[config.mk]
export PLATFORM = ihp-sg13g2
export DESIGN_NAME = trap_ctrl
export DESIGN_NICKNAME = d
export VERILOG_FILES = /design/src/rtl/trap_ctrl_pkg.sv /design/src/rtl/trap_ctrl_prio_sel.sv /design/src/rtl/trap_ctrl.sv
export SDC_FILE = /design/constraint.sdc
export NUM_CORES = 1
export LEC_CHECK = 0
export BUFFER_PORTS_ARGS = -buffer_cell sg13g2_buf_2
export CELL_PAD_IN_SITES_DETAIL_PLACEMENT = 1
export CELL_PAD_IN_SITES_GLOBAL_PLACEMENT = 2
export CORE_MARGIN = 24
export CORE_UTILIZATION = 22
export DETAILED_ROUTE_END_ITERATION = 7
export HOLD_SLACK_MARGIN = 0.03
export PLACE_DENSITY_LB_ADDON = 0.1
export SYNTH_ARGS = -nofsm -noshare
export SYNTH_HDL_FRONTEND = slang
export SYNTH_SLANG_ARGS = --single-unit
export TNS_END_PERCENT = 30
[constraint.sdc]
create_clock -name clk_i -period 1.2 [get_ports clk_i]
set_input_delay 0.24 -clock clk_i [delete_from_list [all_inputs] [get_ports clk_i]]
set_output_delay 0.24 -clock clk_i [all_outputs]
set_load 0.05 [all_outputs]
[src/rtl/trap_ctrl_pkg.sv]
// Shared constants and types for the machine-mode trap sequencer.
//   CSR addresses, mstatus/mie/mip bit positions, mcause codes, FSM states.
package trap_ctrl_pkg;

  localparam int unsigned CoreXlen = 64;
  localparam int unsigned CauseW   = 6;

  localparam logic [11:0] CSRmstatus = 12'h300;
  localparam logic [11:0] CSRmie     = 12'h304;
  localparam logic [11:0] CSRmip     = 12'h344;

  localparam int unsigned MieBit  = 3;
  localparam int unsigned MpieBit = 7;
  localparam int unsigned MppLo   = 11;
  localparam int unsigned MppHi   = 12;
  localparam int unsigned MsiBit  = 3;
  localparam int unsigned MtiBit  = 7;
  localparam int unsigned MeiBit  = 11;

  // Synchronous exception codes (mcause low bits, interrupt bit clear).
  typedef enum logic [CauseW-1:0] {
    CauseInstrMisaligned = 6'd0,
    CauseInstrAccess     = 6'd1,
    CauseIllegalInstr    = 6'd2,
    CauseBreakpoint      = 6'd3,
    CauseLoadMisaligned  = 6'd4,
    CauseLoadAccess      = 6'd5,
    CauseStoreMisaligned = 6'd6,
    CauseStoreAccess     = 6'd7,
    CauseEcallM          = 6'd11
  } csr_mcause_e;

  // Interrupt codes share the low bits with exceptions; the interrupt bit tells them apart.
  localparam logic [CauseW-1:0] CauseIrqMsi = 6'd3;
  localparam logic [CauseW-1:0] CauseIrqMti = 6'd7;
  localparam logic [CauseW-1:0] CauseIrqMei = 6'd11;

  typedef enum logic [1:0] {
    TrapIdle,
    TrapFlush,
    TrapCommit
  } trap_state_e;

  // One bit per machine interrupt source, used for mie, mip and pending.
  typedef struct packed {
    logic mei;
    logic mti;
    logic msi;
  } irq_vec_t;

endpackage

[src/rtl/trap_ctrl_prio_sel.sv]
// Combinational trap priority picker.
//   expt_req_i/expt_cause_i : per-stage exception requests, highest index is oldest
//   irq_pend_i              : enabled and pending interrupts
//   expt_*_o                : winning stage index, valid, cause
//   irq_*_o                 : winning interrupt valid and cause (MEI > MSI > MTI)
module trap_ctrl_prio_sel
  import trap_ctrl_pkg::*;
#(
  parameter int unsigned NStages = 3,
  localparam int unsigned IdxW = (NStages > 1) ? $clog2(NStages) : 1
) (
  input  logic [NStages-1:0]             expt_req_i,
  input  logic [NStages-1:0][CauseW-1:0] expt_cause_i,
  input  irq_vec_t                       irq_pend_i,
  output logic                           expt_valid_o,
  output logic [IdxW-1:0]                expt_idx_o,
  output logic [CauseW-1:0]              expt_cause_o,
  output logic                           irq_valid_o,
  output logic [CauseW-1:0]              irq_cause_o
);

  // Later iterations overwrite earlier ones, so the oldest requesting stage wins.
  always_comb begin
    expt_valid_o = 1'b0;
    expt_idx_o   = '0;
    expt_cause_o = '0;
    for (int i = 0; i < int'(NStages); i++) begin
      if (expt_req_i[i]) begin
        expt_valid_o = 1'b1;
        expt_idx_o   = IdxW'(i);
        expt_cause_o = expt_cause_i[i];
      end
    end
  end

  always_comb begin
    irq_valid_o = 1'b1;
    irq_cause_o = CauseIrqMei;
    if (irq_pend_i.mei)      irq_cause_o = CauseIrqMei;
    else if (irq_pend_i.msi) irq_cause_o = CauseIrqMsi;
    else if (irq_pend_i.mti) irq_cause_o = CauseIrqMti;
    else                     irq_valid_o = 1'b0;
  end

endmodule

[src/rtl/trap_ctrl.sv]
// Trap sequencer: arbitrates exceptions/mret/interrupts, flushes the pipe,
// then issues a one-cycle commit to the CSR file. Owns mstatus.MIE/MPIE, mie, mip.
//   expt_*_i       : per-stage exception requests (highest index oldest)
//   mret_i/retire_*: mret request and interrupt return point
//   irq_*_i        : level interrupt lines
//   csr_*          : CSR access port for mstatus/mie/mip
//   flush_o/flush_done_i : pipeline kill handshake
//   trap_*_o       : commit strobe and payload; busy_o stalls fetch
module trap_ctrl
  import trap_ctrl_pkg::*;
#(
  parameter int unsigned NStages = 3,
  parameter int unsigned Xlen    = CoreXlen
) (
  input  logic                           clk_i,
  input  logic                           rst_ni,
  input  logic [NStages-1:0]             expt_req_i,
  input  logic [NStages-1:0][CauseW-1:0] expt_cause_i,
  input  logic [NStages-1:0][Xlen-1:0]   expt_value_i,
  input  logic [NStages-1:0][Xlen-1:0]   expt_pc_i,
  input  logic                           mret_i,
  input  logic                           retire_valid_i,
  input  logic [Xlen-1:0]                retire_pc_i,
  input  logic                           irq_sw_i,
  input  logic                           irq_timer_i,
  input  logic                           irq_ext_i,
  input  logic                           csr_we_i,
  input  logic [11:0]                    csr_addr_i,
  input  logic [Xlen-1:0]                csr_wdata_i,
  output logic [Xlen-1:0]                csr_rdata_o,
  output logic                           csr_hit_o,
  output logic                           flush_o,
  input  logic                           flush_done_i,
  output logic                           trap_valid_o,
  output logic                           trap_is_mret_o,
  output logic [Xlen-1:0]                trap_cause_o,
  output logic [Xlen-1:0]                trap_value_o,
  output logic [Xlen-1:0]                trap_pc_o,
  output logic                           busy_o
);

  localparam int unsigned IdxW = (NStages > 1) ? $clog2(NStages) : 1;

  trap_state_e     state_q, state_d;
  logic            mstatus_mie_q, mstatus_mie_d;
  logic            mstatus_mpie_q, mstatus_mpie_d;
  irq_vec_t        mie_q, mie_d;
  logic            mret_q, mret_d;
  logic [Xlen-1:0] cause_q, cause_d;
  logic [Xlen-1:0] value_q, value_d;
  logic [Xlen-1:0] pc_q, pc_d;
  logic            flush_q, flush_d;
  logic            busy_q, busy_d;
  logic            trap_valid_q, trap_valid_d;

  irq_vec_t        mip, irq_pend;
  logic            sel_expt_valid, sel_irq_valid;
  logic [IdxW-1:0] sel_expt_idx;
  logic [CauseW-1:0] sel_expt_cause, sel_irq_cause;
  logic            unused_wdata;

  assign unused_wdata = ^csr_wdata_i;

  assign mip      = '{mei: irq_ext_i, mti: irq_timer_i, msi: irq_sw_i};
  assign irq_pend = mip & mie_q & {3{mstatus_mie_q}};

  trap_ctrl_prio_sel #(.NStages(NStages)) u_prio_sel (
    .expt_req_i   (expt_req_i),
    .expt_cause_i (expt_cause_i),
    .irq_pend_i   (irq_pend),
    .expt_valid_o (sel_expt_valid),
    .expt_idx_o   (sel_expt_idx),
    .expt_cause_o (sel_expt_cause),
    .irq_valid_o  (sel_irq_valid),
    .irq_cause_o  (sel_irq_cause)
  );

  // Next-state, capture and CSR update; commit-time MIE/MPIE update overrides a CSR write.
  always_comb begin
    state_d        = state_q;
    mstatus_mie_d  = mstatus_mie_q;
    mstatus_mpie_d = mstatus_mpie_q;
    mie_d          = mie_q;
    mret_d         = mret_q;
    cause_d        = cause_q;
    value_d        = value_q;
    pc_d           = pc_q;

    if (csr_we_i) begin
      if (csr_addr_i == CSRmstatus) begin
        mstatus_mie_d  = csr_wdata_i[MieBit];
        mstatus_mpie_d = csr_wdata_i[MpieBit];
      end else if (csr_addr_i == CSRmie) begin
        mie_d = '{mei: csr_wdata_i[MeiBit], mti: csr_wdata_i[MtiBit], msi: csr_wdata_i[MsiBit]};
      end
    end

    unique case (state_q)
      TrapIdle: begin
        if (sel_expt_valid) begin
          state_d = TrapFlush;
          mret_d  = 1'b0;
          cause_d = '0;
          cause_d[CauseW-1:0] = sel_expt_cause;
          value_d = expt_value_i[sel_expt_idx];
          pc_d    = expt_pc_i[sel_expt_idx];
        end else if (mret_i) begin
          state_d = TrapFlush;
          mret_d  = 1'b1;
          cause_d = '0;
          value_d = '0;
          pc_d    = '0;
        end else if (sel_irq_valid && retire_valid_i) begin
          state_d = TrapFlush;
          mret_d  = 1'b0;
          cause_d = '0;
          cause_d[CauseW-1:0] = sel_irq_cause;
          cause_d[Xlen-1]     = 1'b1;
          value_d = '0;
          pc_d    = retire_pc_i;
        end
      end
      TrapFlush: begin
        if (flush_done_i) state_d = TrapCommit;
      end
      TrapCommit: begin
        state_d = TrapIdle;
        if (mret_q) begin
          mstatus_mie_d  = mstatus_mpie_q;
          mstatus_mpie_d = 1'b1;
        end else begin
          mstatus_mpie_d = mstatus_mie_q;
          mstatus_mie_d  = 1'b0;
        end
      end
      default: state_d = TrapIdle;
    endcase

    flush_d      = (state_d == TrapFlush);
    busy_d       = (state_d != TrapIdle);
    trap_valid_d = (state_d == TrapCommit);
  end

  always_ff @(posedge clk_i or negedge rst_ni) begin
    if (!rst_ni) begin
      state_q        <= TrapIdle;
      mstatus_mie_q  <= 1'b0;
      mstatus_mpie_q <= 1'b0;
      mie_q          <= '0;
      mret_q         <= 1'b0;
      cause_q        <= '0;
      value_q        <= '0;
      pc_q           <= '0;
      flush_q        <= 1'b0;
      busy_q         <= 1'b0;
      trap_valid_q   <= 1'b0;
    end else begin
      state_q        <= state_d;
      mstatus_mie_q  <= mstatus_mie_d;
      mstatus_mpie_q <= mstatus_mpie_d;
      mie_q          <= mie_d;
      mret_q         <= mret_d;
      cause_q        <= cause_d;
      value_q        <= value_d;
      pc_q           <= pc_d;
      flush_q        <= flush_d;
      busy_q         <= busy_d;
      trap_valid_q   <= trap_valid_d;
    end
  end

  assign flush_o        = flush_q;
  assign busy_o         = busy_q;
  assign trap_valid_o   = trap_valid_q;
  assign trap_is_mret_o = trap_valid_q & mret_q;
  assign trap_cause_o   = trap_valid_q ? cause_q : '0;
  assign trap_value_o   = trap_valid_q ? value_q : '0;
  assign trap_pc_o      = trap_valid_q ? pc_q : '0;

  // CSR read port; MPP is hardwired to machine mode.
  always_comb begin
    csr_rdata_o = '0;
    csr_hit_o   = 1'b1;
    if (csr_addr_i == CSRmstatus) begin
      csr_rdata_o[MppHi:MppLo] = 2'b11;
      csr_rdata_o[MieBit]      = mstatus_mie_q;
      csr_rdata_o[MpieBit]     = mstatus_mpie_q;
    end else if (csr_addr_i == CSRmie) begin
      csr_rdata_o[MeiBit] = mie_q.mei;
      csr_rdata_o[MtiBit] = mie_q.mti;
      csr_rdata_o[MsiBit] = mie_q.msi;
    end else if (csr_addr_i == CSRmip) begin
      csr_rdata_o[MeiBit] = mip.mei;
      csr_rdata_o[MtiBit] = mip.mti;
      csr_rdata_o[MsiBit] = mip.msi;
    end else begin
      csr_hit_o = 1'b0;
    end
  end

endmodule
After elaboration in Yosys (flattened, before gate mapping)
Index checks and enable logic that the tools add are counted.
Cells by class
  magnitude comparators: 1
  bitwise operators: 4
  muxes and demuxes: 59
  eq/ne operators: 7
  reduce and logical (&&, ||, !) cells: 9
Operators by type and width (count)
  64-bit 2-to-1 mux: 14
  64-bit binary-select mux with 2-bit select: 2
  12-bit by 10-bit == test with 1-bit output, second input constant: 3
  1-bit 2-to-1 mux: 31
  6-bit 2-to-1 mux: 5
  2-bit 2-to-1 mux: 5
  3-bit bitwise AND: 2
  2-bit nonzero test: 3
  2-bit by 1-bit == test with 1-bit output, second input constant: 2
  2-bit == test, second input constant: 2
  4-bit 2-to-1 mux: 1
  2-bit case mux with 2 select lines: 1
  2-bit AND reduction: 2
  2-bit by 3-bit < comparator with 1-bit output, second input constant: 1
  3-bit AND reduction: 1
  3-bit nonzero test: 1
  2-bit logical NOT: 1
  1-bit bitwise AND: 1
  1-bit logical AND: 1
  1-bit NOT: 1
Word-level totals
  register bits after elaboration: 203
  input bits: 554
  output and inout port bits: 261
  logic and storage cells: 93

Logic depth before layout (Yosys ltp)
Gate-level depths: netlist of run 1.
  depth after elaboration: 11
  depth in mapped cells: 7
  mapped depth without buffers: 4

By module
A second synthesis of run 1 with hierarchy kept.
Second synthesis, totals
  cell total of the unflattened synthesis: 1340
  area total of the unflattened synthesis: 19537.6 um2
By module, submodules not included
  trap_ctrl: cells an instance 1300, instances 1, sequential area each 7054.4 um2, area each 19147.7 um2
  trap_ctrl_prio_sel: cells an instance 40, instances 1, sequential area each 0.0 um2, area each 389.9 um2

Worst setup path after synthesis of run 1
Ideal clock, no wire load.
  path type: input -> register
  start point: input expt_req_i[1]
  end point: register pc_q[50]
  arrival time: 1147 ps
  path slack: -68 ps
  buffers on the path: 3
  stages on the path: 7
  data required time: 1078 ps
  setup time: 122 ps
  cell sequence: buf_2 -> nor4_2 -> nor3_1 -> a21oi_2 -> buf_4 -> buf_4 -> mux2_1
On the way
  cells in the longest elaborated chain, start to end: 5
  elaborated cells between the ends (all ways): 9
  those cells by class: mux: 7; reduce/logical: 2
RTL lines
  start: declaration: RTL line trap_ctrl.sv:17  | input logic [NStages-1:0] expt_req_i,
  1-bit 2-to-1 mux: RTL line trap_ctrl_prio_sel.sv:28  | if (expt_req_i[i]) begin
  2-bit 2-to-1 mux: RTL line trap_ctrl_prio_sel.sv:28
  64-bit binary-select mux with 2-bit select: RTL line trap_ctrl.sv:106  | pc_d = expt_pc_i[sel_expt_idx];
  64-bit 2-to-1 mux (implied by the code): RTL line trap_ctrl.sv:106
  64-bit 2-to-1 mux: RTL line trap_ctrl.sv:100  | if (sel_expt_valid) begin
  end signal: assignment: RTL line trap_ctrl.sv:165  | pc_q <= pc_d;
  end: declaration: RTL line trap_ctrl.sv:51  | logic [Xlen-1:0] pc_q, pc_d;
Parallel ways exist; a longest one is shown, timed or not. The select of a mux whose other input is x is not followed.
A chain may end at the register's enable or synchronous reset.

==> reports/qor.csv, run 1 <==
metric,value,unit
status,finished with violations,
violations,"fanout limit, setup timing",
htreeDepth,5,
core_area,81650,um2
grt_pass1_wl,112800,um
chipHeight,336.2,um
finalSetupViolations,91,
dp_hpwl,73680,um
fin_crit_sh,1.040,
vias,11270,
tritoncts,done,
portBuffers,636,
gp_congestion,0.6316,
drc,0,
start_util,0.2238,
drt-total-wl,83290,um
fin_skew,0.004275,ns
start_kind,register,
synth_top_area_frac,0.3863,
p_per_area,969.8,nW/um2
cts_hold_buf,0,
hold_ws,0.1023,ns
synth_warnings,1,
die_w,336.2,um
setup_ws,-0.04791,ns
track_usage,0.09318,
crit_arrival,1.01,ns
antenna_found_initial,0,
crit_fanout,8,
fanout_violations,1,
drt-pass1-iter-count,4,
grt_max_degree,17,
dieArea,113000,um2
ios,815,
clk_latency,0.29,ns
fin_nets,2626,
worst-setup-path-type,reg2out,
fmax,801.3,MHz
avgRoutedWirePerCell,39.93,um
syn_to_final_growth,68.34,%
yosysMostFrequentCell,buf_1,
synth_top_area_cell,dfrbpq_1,
viasPerCell,5.404,
final_antenna_net_count,0,
syn_avg_cell_area,14.76,um2
synth.cell_area,18270,um2
synthFlopType,dfrbpq_1,
cts_buffers,49,
diodes,0,
rsz0062_at_grt,true,
routedLengthmetal2,39820,um
placed_area,26250,um2
crit_path_end_kind,primary output,
grt_pass1_vias,13240,
root_buffer,buf_16,
hold_path_class,in2reg,
dr_wl_metal3,42920,um
fillers,5813,
grt_overflow,0,
cap_violations,0,
synth_cell_types,28,
syn_inst,1238,
cts.clk_slew.worst_paths,0.02,ns
clock_sink_count,144,
finalMaxSlewViolations,0,
critPathRequiredTime,0.96,ns
synth_top_cells_by_area,"dfrbpq_1 (39%), mux2_1 (14%), a22oi_1 (12%)",
p_leak,3315,nW
synth_top_cells_by_count,"buf_1 (215), a22oi_1 (202), dfrbpq_1 (144), and2_1 (138), mux2_1 (138)",
taps,0,
peakVddDrop,18840,uV
slew_headroom,0.9047,
clockBufferDepth,3,
finalHoldViolCount,0,
fin_setup_tns,-1.416,ns
ys_seq_area_frac,0.3863,
period_minus_slack,1.248,ns
num_rows,75,
ys_seq_elements,144,
tightestPinTransition,0.2389,ns
final_layout_size_suffix_gt1_frac,0.4051,
wl_metal4,542,um
drt_iter0_markers,406,
finalInstanceArea,30750,um2
power by group:
part           total [mW]  internal, mW  switching [mW]
logic                11.4          6.22            5.16
registers            10.4          9.67           0.729
clock network        8.05          5.95            2.10
total                29.8          21.8            7.99
final timing paths:
path	startpoint	endpoint	slack (ns)	cells past startpoint
setup reg to reg	mie_q[1]	value_q[40]	0.10	6
setup / recovery	state_q[1]	trap_pc_o[5]	-0.05	4
hold reg to reg	cause_q[63]	cause_q[63]	0.29	2
min in group asynchronous	rst_ni	value_q[56]	0.26	1
hold / removal	flush_done_i	state_q[0]	0.10	2
max in group asynchronous	rst_ni	cause_q[3]	0.45	4
through the flow:
step                      total power [mW]  utilization  worst slack (ns)  instances
after CTS                            29.90       0.3741          -0.09951       2086
after detailed placement             20.25       0.3215           -0.2956       2020
after global routing                 31.11       0.3767           -0.1373       2086
after global placement               20.15       0.3211           -0.2392       2016
final                                29.83       0.3767          -0.04791       2086
after floorplan                      16.73            -          -0.04236       1354
routing by layer:
layer   share of wire  GRT usage  up-vias
Metal5              0          0        -
Metal1              -          -     5941
Metal4         0.0065          0        0
Metal2           0.48     0.1987     5268
Metal3           0.52     0.1752       63
timing repair:
action	in CTS	in global routing
endpoints found under the setup margin	141	226
setup buffers	1	0
pin swaps	4	2
gates resized for setup	273	36
flip-flops by register name, summed over array words and instances (netlist names):
register,count
mstatus_mie_q,1
mie_q,3
mret_q,1
state_q,2
busy_o,1
pc_q,64
mstatus_mpie_q,1
value_q,64
cause_q,7
layout make-up:
cell class,count,area [um2],share of cell area
multi-input combinational,851,9322,0.3031
clock inverter,16,87.09,0.002832
tie,117,849.1,0.02761
timing repair buffer,901,11170,0.3633
clock buffer,49,2223,0.07227
sequential,144,7056,0.2294
inverter,8,43.55,0.001416
cell usage in the layout (no fill, tap or decap), types with 7 or more instances in the layout:
cell | Yosys | layout
buf_2 | 5 | 545
a22oi_1 | 202 | 202
buf_8 | 10 | 153
dfrbpq_1 | 144 | 143
mux2_1 | 138 | 138
o21ai_1 | 135 | 135
buf_1 | 215 | 130
nor2b_1 | 127 | 127
and2_1 | 138 | 120
tielo | 1 | 117
nand2_1 | 74 | 73
buf_16 | 0 | 69
buf_4 | 4 | 53
inv_1 | 8 | 24
and2_2 | 0 | 18
a21oi_1 | 7 | 7
critical path: stages (launching register included):
cell	delay, ns
dfrbpq_2	0.21
buf_4	0.14
buf_4	0.12
and2_1	0.10
buf_4	0.14
kinds of logic (layout without fill, tap and decap cells):
logic type	Yosys count	in the layout	synth area share
and+or+nand+nor	364	364	0.1755
AOI/OAI and AO/OA	349	349	0.1943
buffers and inverters	242	974	0.1064
DFF	144	144	0.3863
muxes	138	138	0.1371
other	1	117	0.0003974
(Power assumes the default switching activity.)
==> run 2: changes to the inputs <==
REMOVE_ABC_BUFFERS = 1   (was default)
==> reports/qor.csv, run 2 (synthesis gave the netlist of run 1 again) <==
metric,value,unit,change
status,finished with violations,,unchanged
violations,"fanout limit, setup timing",,unchanged
cp_slowest_stage_delay,0.24,ns,was 0.21 ns
antenna_found_initial,1,,was 0
p_per_area,955.0,nW/um2,was 969.8 nW/um2
gp_congestion,0.6494,,was 0.6316
viasPerCell,5.375,,was 5.404
r2r_cells,6,,unchanged
grt_pass1_vias,13110,,was 13240
worst_path_max_delay_cell,dfrbpq_2,,unchanged
htreeDepth,5,,unchanged
peakVddDrop,28530,uV,was 18840 uV
rsz0062_at_grt,true,,unchanged
mostFrequentLayoutCell,buf_2,,unchanged
crit_family,buffers and inverters,,unchanged
p_leak,3278,nW,was 3315 nW
slew_headroom,0.8858,,was 0.9047
tritoncts,done,,unchanged
top_regs,"pc_q (64), value_q (64), cause_q (7)",,unchanged
vias,11440,,was 11270
hp-start,flush_done_i,,unchanged
chipHeight,336.2,um,unchanged
path_common_cell,buf_16,,was buf_4
finalSetupViolations,106,,was 91
clk_latency,0.30,ns,was 0.29 ns
layout_common_cells,"buf_2 (537), buf_8 (203), a22oi_1 (202), buf_1 (164), dfrbpq_1 (143)",,"was buf_2 (545), a22oi_1 (202), buf_8 (153), dfrbpq_1 (143), mux2_1 (138)"
final_antenna_net_count,0,,unchanged
instances_no_fill,2128,,was 2086
drt-total-wl,83360,um,was 83290 um
dp_hpwl,73080,um,was 73680 um
cp_num_buf_inv,5,,was 3
ios,815,,unchanged
tightestPinTransition,0.2865,ns,was 0.2389 ns
fmax,778.6,MHz,was 801.3 MHz
clockBufferDepth,3,,unchanged
core_area,81650,um2,unchanged
taps,0,,unchanged
cts.clk_slew.worst_paths,0.02,ns,about the same
drc,0,,unchanged
fanout_violations,1,,unchanged
fin_skew,0.005629,ns,was 0.004275 ns
crit_arrival,1.04,ns,was 1.01 ns
cts_buffers,49,,unchanged
portBuffers,636,,unchanged
setup_ws,-0.08436,ns,was -0.04791 ns
crit_fanout,8,,unchanged
final_layout_size_suffix_gt1_frac,0.3971,,was 0.4051
crit_path_end_kind,primary output,,unchanged
drt_iter0_markers,462,,was 406
period_minus_slack,1.284,ns,was 1.248 ns
drt-pass1-iter-count,4,,unchanged
grt_overflow,0,,unchanged
grt_pass1_wl,112500,um,was 112800 um
worst-setup-path-type,reg2out,,unchanged
grt_max_degree,17,,unchanged
die_w,336.2,um,unchanged
total_power,30.26,mW,was 29.83 mW
root_buffer,buf_16,,unchanged
start_kind,register,,unchanged
r2r_setup_slack,0.01,ns,was 0.10 ns
cts_hold_buf,0,,unchanged
path_cells,buf_16 -> buf_16 -> buf_16 -> buf_16 -> and2_2 -> buf_8,,was buf_4 -> buf_4 -> and2_1 -> buf_4
avgRoutedWirePerCell,39.17,um,was 39.93 um
clock_sink_count,144,,unchanged
dp.cells,2055,,was 2020
fin_nets,2668,,was 2626
hold_path_class,in2reg,,unchanged
fillers,5758,,was 5813
syn_to_final_growth,73.44,%,was 68.34%
num_rows,75,,unchanged
fin_crit_sh,1.070,,was 1.040
dieArea,113000,um2,unchanged
rr_endpoint,value_q[25],,was value_q[40]
timing.rr.start,state_q[1],,was mie_q[1]
hold_depth,2,,unchanged
cap_violations,0,,unchanged
track_usage,0.09289,,was 0.09318
min_to,state_q[0],,unchanged
critPathRequiredTime,0.96,ns,about the same
diodes,0,,unchanged
finalHoldViolCount,0,,unchanged
finalMaxSlewViolations,0,,unchanged
start_util,0.2238,,unchanged
-- run 2: cell type report --
type,instances,area (um2),area share
tie cells,117,849.1,0.02680
clock buffers,49,2223,0.07014
flip-flops and latches,144,7056,0.2227
inverters,8,43.55,0.001374
repair buffers,943,12130,0.3827
multi-input cells,851,9302,0.2936
clock inverters,16,87.09,0.002749
-- run 2: metrics by stage --
| stage | setup WS, ns | hold slack [ns] | TNS (ns) | cell area, um2 | util |
|---|---|---|---|---|---|
| 5_1_grt | -0.1952 | 0.07561 | -24.05 | 31690 | 0.3881 |
| 3_5_place_dp | -0.4811 | 0.2853 | -26.94 | 26600 | 0.3258 |
| 6_report | -0.08436 | 0.1078 | -5.253 | 31690 | 0.3881 |
| 3_3_place_gp | -0.1970 | 0.2821 | -22.09 | 26570 | 0.3254 |
| 4_1_cts | -0.1597 | 0.06330 | -12.90 | 31270 | 0.3830 |
| 2_1_floorplan | -3.447 | 0.2689 | -580.34 | 17210 | - |
-- run 2: layer usage --
metal,vias to the layer above,global-route usage,wire (um)
Metal1,6033,-,-
Metal2,5326,0.2113,41900
Metal3,78,0.1641,40570
Metal4,2,0,880
Metal5,-,0,13
-- run 2: what timing repair did --
item | CTS | global route
resized for setup | 303 | 51
endpoints found under the setup margin | 250 | 253
pin swaps | 4 | 5
gates cloned | 0 | 0
setup buffers | 4 | 5
-- run 2: where the power goes --
| part | internal [mW] | switching, mW |
|---|---|---|
| clock | 5.95 | 2.13 |
| sequential | 9.67 | 0.728 |
| combinational | 6.52 | 5.26 |
-- run 2: how the worst max path moves through the flow --
| stage | depth (start not counted) | slack (ns) | startpoint | end |
|---|---|---|---|---|
| floorplan | 4 | -3.45 | expt_req_i[1] | cause_q[2] |
| global placement | 8 | -0.20 | expt_req_i[0] | value_q[25] |
| detailed placement | 10 | -0.48 | expt_req_i[0] | value_q[9] |
| CTS | 6 | -0.16 | state_q[1] | trap_pc_o[50] |
| global route | 6 | -0.20 | state_q[1] | trap_pc_o[50] |
| finish | 6 | -0.08 | state_q[1] | trap_pc_o[50] |
==> run 3: changes to the inputs <==
CORE_UTILIZATION = 23   (was 22)
SYNTH_HIERARCHICAL = 1   (was default)
==> reports/qor.csv, run 3 <==
metric,value,unit,change
status,finished with violations,,unchanged
violations,"fanout limit, setup timing",,unchanged
synth_top_cells_by_count,"buf_1 (176), dfrbpq_1 (144), o21ai_1 (142), a22oi_1 (140), and2_1 (138)",,"was buf_1 (215), a22oi_1 (202), dfrbpq_1 (144), and2_1 (138), mux2_1 (138)"
total_power,32.15,mW,was 30.26 mW
drc,0,,unchanged
period_minus_slack,1.274,ns,was 1.284 ns
fmax,784.8,MHz,was 778.6 MHz
crit_family,buffers and inverters,,unchanged
num_rows,76,,was 75
finalMaxSlewViolations,0,,unchanged
tritoncts,done,,unchanged
grt_pass1_wl,117500,um,was 112500 um
track_usage,0.09363,,was 0.09289
dieArea,115300,um2,was 113000 um2
cts_buffers,49,,unchanged
syn_avg_cell_area,14.58,um2,was 14.76 um2
die_w,339.5,um,was 336.2 um
dp_hpwl,74230,um,was 73080 um
final_layout_size_suffix_gt1_frac,0.4535,,was 0.3971
fin_skew,0.007357,ns,was 0.005629 ns
finalInstanceArea,33470,um2,was 31690 um2
viasPerCell,5.352,,was 5.375
cap_violations,0,,unchanged
synth.cell_area,19540,um2,was 18270 um2
start_kind,register,,unchanged
cp_num_buf_inv,4,,was 5
root_buffer,buf_16,,unchanged
start_util,0.2335,,was 0.2238
core_area,83700,um2,was 81650 um2
synth_top_cells_by_area,"dfrbpq_1 (36%), mux2_1 (12%), a22oi_1 (7.8%)",,"was dfrbpq_1 (39%), mux2_1 (14%), a22oi_1 (12%)"
crit_arrival,1.43,ns,was 1.04 ns
diodes,0,,unchanged
crit_fanout,8,,unchanged
grt_pass1_vias,13610,,was 13110
finish.utilization,0.3999,,was 0.3881
crit_path_end_kind,register,,was primary output
synth_warnings,4,,was 1
clockBufferDepth,3,,unchanged
vias,11850,,was 11440
avgRoutedWirePerCell,38.59,um,was 39.17 um
setup_ws,-0.07415,ns,was -0.08436 ns
mostFrequentLayoutCell,buf_2,,unchanged
cp_slowest_stage_delay,0.19,ns,was 0.24 ns
p_per_area,960.7,nW/um2,was 955.0 nW/um2
dp.cells,2131,,was 2055
antenna_found_initial,0,,was 1
clk_latency,0.30,ns,about the same
syn_inst,1340,,was 1238
fin_crit_sh,1.062,,was 1.070
fanout_violations,1,,unchanged
synthFlopType,dfrbpq_1,,unchanged
chipHeight,339.5,um,was 336.2 um
tightestPinTransition,0.2570,ns,was 0.2865 ns
synth_cell_types,28,,unchanged
hold_path_class,in2reg,,unchanged
fillers,5909,,was 5758
clock_sink_count,144,,unchanged
portBuffers,636,,unchanged
ios,815,,unchanged
rsz0062_at_grt,true,,unchanged
ys_seq_elements,144,,unchanged
final_antenna_net_count,0,,unchanged
synth_top_area_frac,0.3611,,was 0.3863
drt_iter0_markers,378,,was 462
gp_congestion,0.6400,,was 0.6494
slew_headroom,0.8975,,was 0.8858
drt-total-wl,85430,um,was 83360 um
placed_area,27580,um2,was 26600 um2
critPathRequiredTime,1.36,ns,was 0.96 ns
yosysMostFrequentCell,buf_1,,unchanged
p_leak,3327,nW,was 3278 nW
top_regs,"pc_q (64), value_q (64), cause_q (7)",,unchanged
drt-pass1-iter-count,4,,unchanged
path_cells,and3_1 -> nor2_2 -> nand2b_1 -> and2_1 -> o21ai_1 -> buf_4 -> buf_8 -> buf_16 -> buf_16 -> nand2_2 -> o21ai_1,,was buf_16 -> buf_16 -> buf_16 -> buf_16 -> and2_2 -> buf_8
finalSetupViolations,176,,was 106
cts.clk_slew.worst_paths,0.02,ns,about the same
grt_overflow,0,,unchanged
synth_top_area_cell,dfrbpq_1,,unchanged
finalHoldViolCount,0,,unchanged
worst-setup-path-type,reg2reg,,was reg2out
layout_common_cells,"buf_2 (549), buf_8 (226), o21ai_1 (142), dfrbpq_1 (142), a22oi_1 (140)",,"was buf_2 (537), buf_8 (203), a22oi_1 (202), buf_1 (164), dfrbpq_1 (143)"
worst_path_max_delay_cell,dfrbpq_2,,unchanged
instances_no_fill,2214,,was 2128
htreeDepth,5,,unchanged
pre_cts_slack,-0.5333,ns,was -0.4811 ns
ys_seq_area_frac,0.3611,,was 0.3863
peakVddDrop,20330,uV,was 28530 uV
fin_nets,2754,,was 2668
grt_max_degree,17,,unchanged
syn_to_final_growth,71.26,%,was 73.44%
taps,0,,unchanged
## run 3: cell count changes in the layout (fill, tap and decap cells not counted), sizes merged, moves of 3 or more
cell | previous run | this run
mux2 | 138 | 134
a21oi | 8 | 140
nand3b | 3 | 6
buf | 992 | 982
a22oi | 202 | 140
nor2b | 127 | 4
inv | 24 | 95
nand2b | 1 | 66
nand2 | 74 | 78
o21ai | 135 | 142
## run 3: final timing paths
check | start | endpoint | slack (ns) | depth (start not counted)
max | mstatus_mie_q | value_q[10] | -0.07 | 11
min | flush_done_i | state_q[1] | 0.11 | 3
max reg2reg | mstatus_mie_q | value_q[10] | -0.07 | 11
min reg2reg | value_q[43] | value_q[43] | 0.28 | 2
max in group asynchronous | rst_ni | value_q[0] | 0.55 | 4
min in group asynchronous | rst_ni | value_q[31] | 0.22 | 1
## run 3: per-stage QoR
step,TNS (ns),hold WS (ns)
after floorplan,-922.06,0.2614
after global placement,-36.10,0.2707
after detailed placement,-42.99,0.2747
after CTS,-17.68,0.05583
after global routing,-30.18,0.06767
final,-4.493,0.1089
## run 3: cell families after synthesis
logic type / after synthesis / synth area share
buffers and inverters: 321 / 0.1452
flip-flops: 144 / 0.3611
other: 3 / 0.001114
multiplexers: 134 / 0.1244
AND/OR/NAND/NOR: 316 / 0.1428
AO/OA/AOI/OAI: 422 / 0.2254
## run 3: per-layer routing
metal / share of wire / GRT usage / wire (um) / up-vias
Metal5: 0 / 0 / 0 / -
Metal4: 0.0066 / 0.0006561 / 567 / 0
Metal3: 0.50 / 0.1708 / 43120 / 58
Metal2: 0.49 / 0.2058 / 41740 / 5566
Metal1: - / - / - / 6225
## run 3: what timing repair did
item,in CTS,in global routing
hold buffers,0,0
pin swaps,16,8
setup buffers,12,7
resized for setup,381,62
setup endpoints to repair,280,280
## run 3: worst reg2reg max path, stage delays in order (launching register included)
cell and delay (ns):
dfrbpq_2 0.19, and3_1 0.11, nor2_2 0.07, nand2b_1 0.06
and2_1 0.09, o21ai_1 0.12, buf_4 0.15, buf_8 0.09
buf_16 0.08, buf_16 0.08, nand2_2 0.05, o21ai_1 0.05
## run 3: area by class of cell
type                    instances  area (um2)  area share
tie cells                     121       878.2     0.02624
clock buffers                  49        2223     0.06641
inverters                      79       430.0     0.01285
multi-input cells             872        9840      0.2940
clock inverters                16       87.09    0.002602
flip-flops and latches        144        7058      0.2109
repair buffers                933       12950      0.3870
## run 3: power by group
group	switching, mW	total (mW)	internal [mW]
sequential	0.735	10.2	9.51
combinational	6.58	13.8	7.18
clock	2.19	8.15	5.95
total	9.51	32.2	22.6
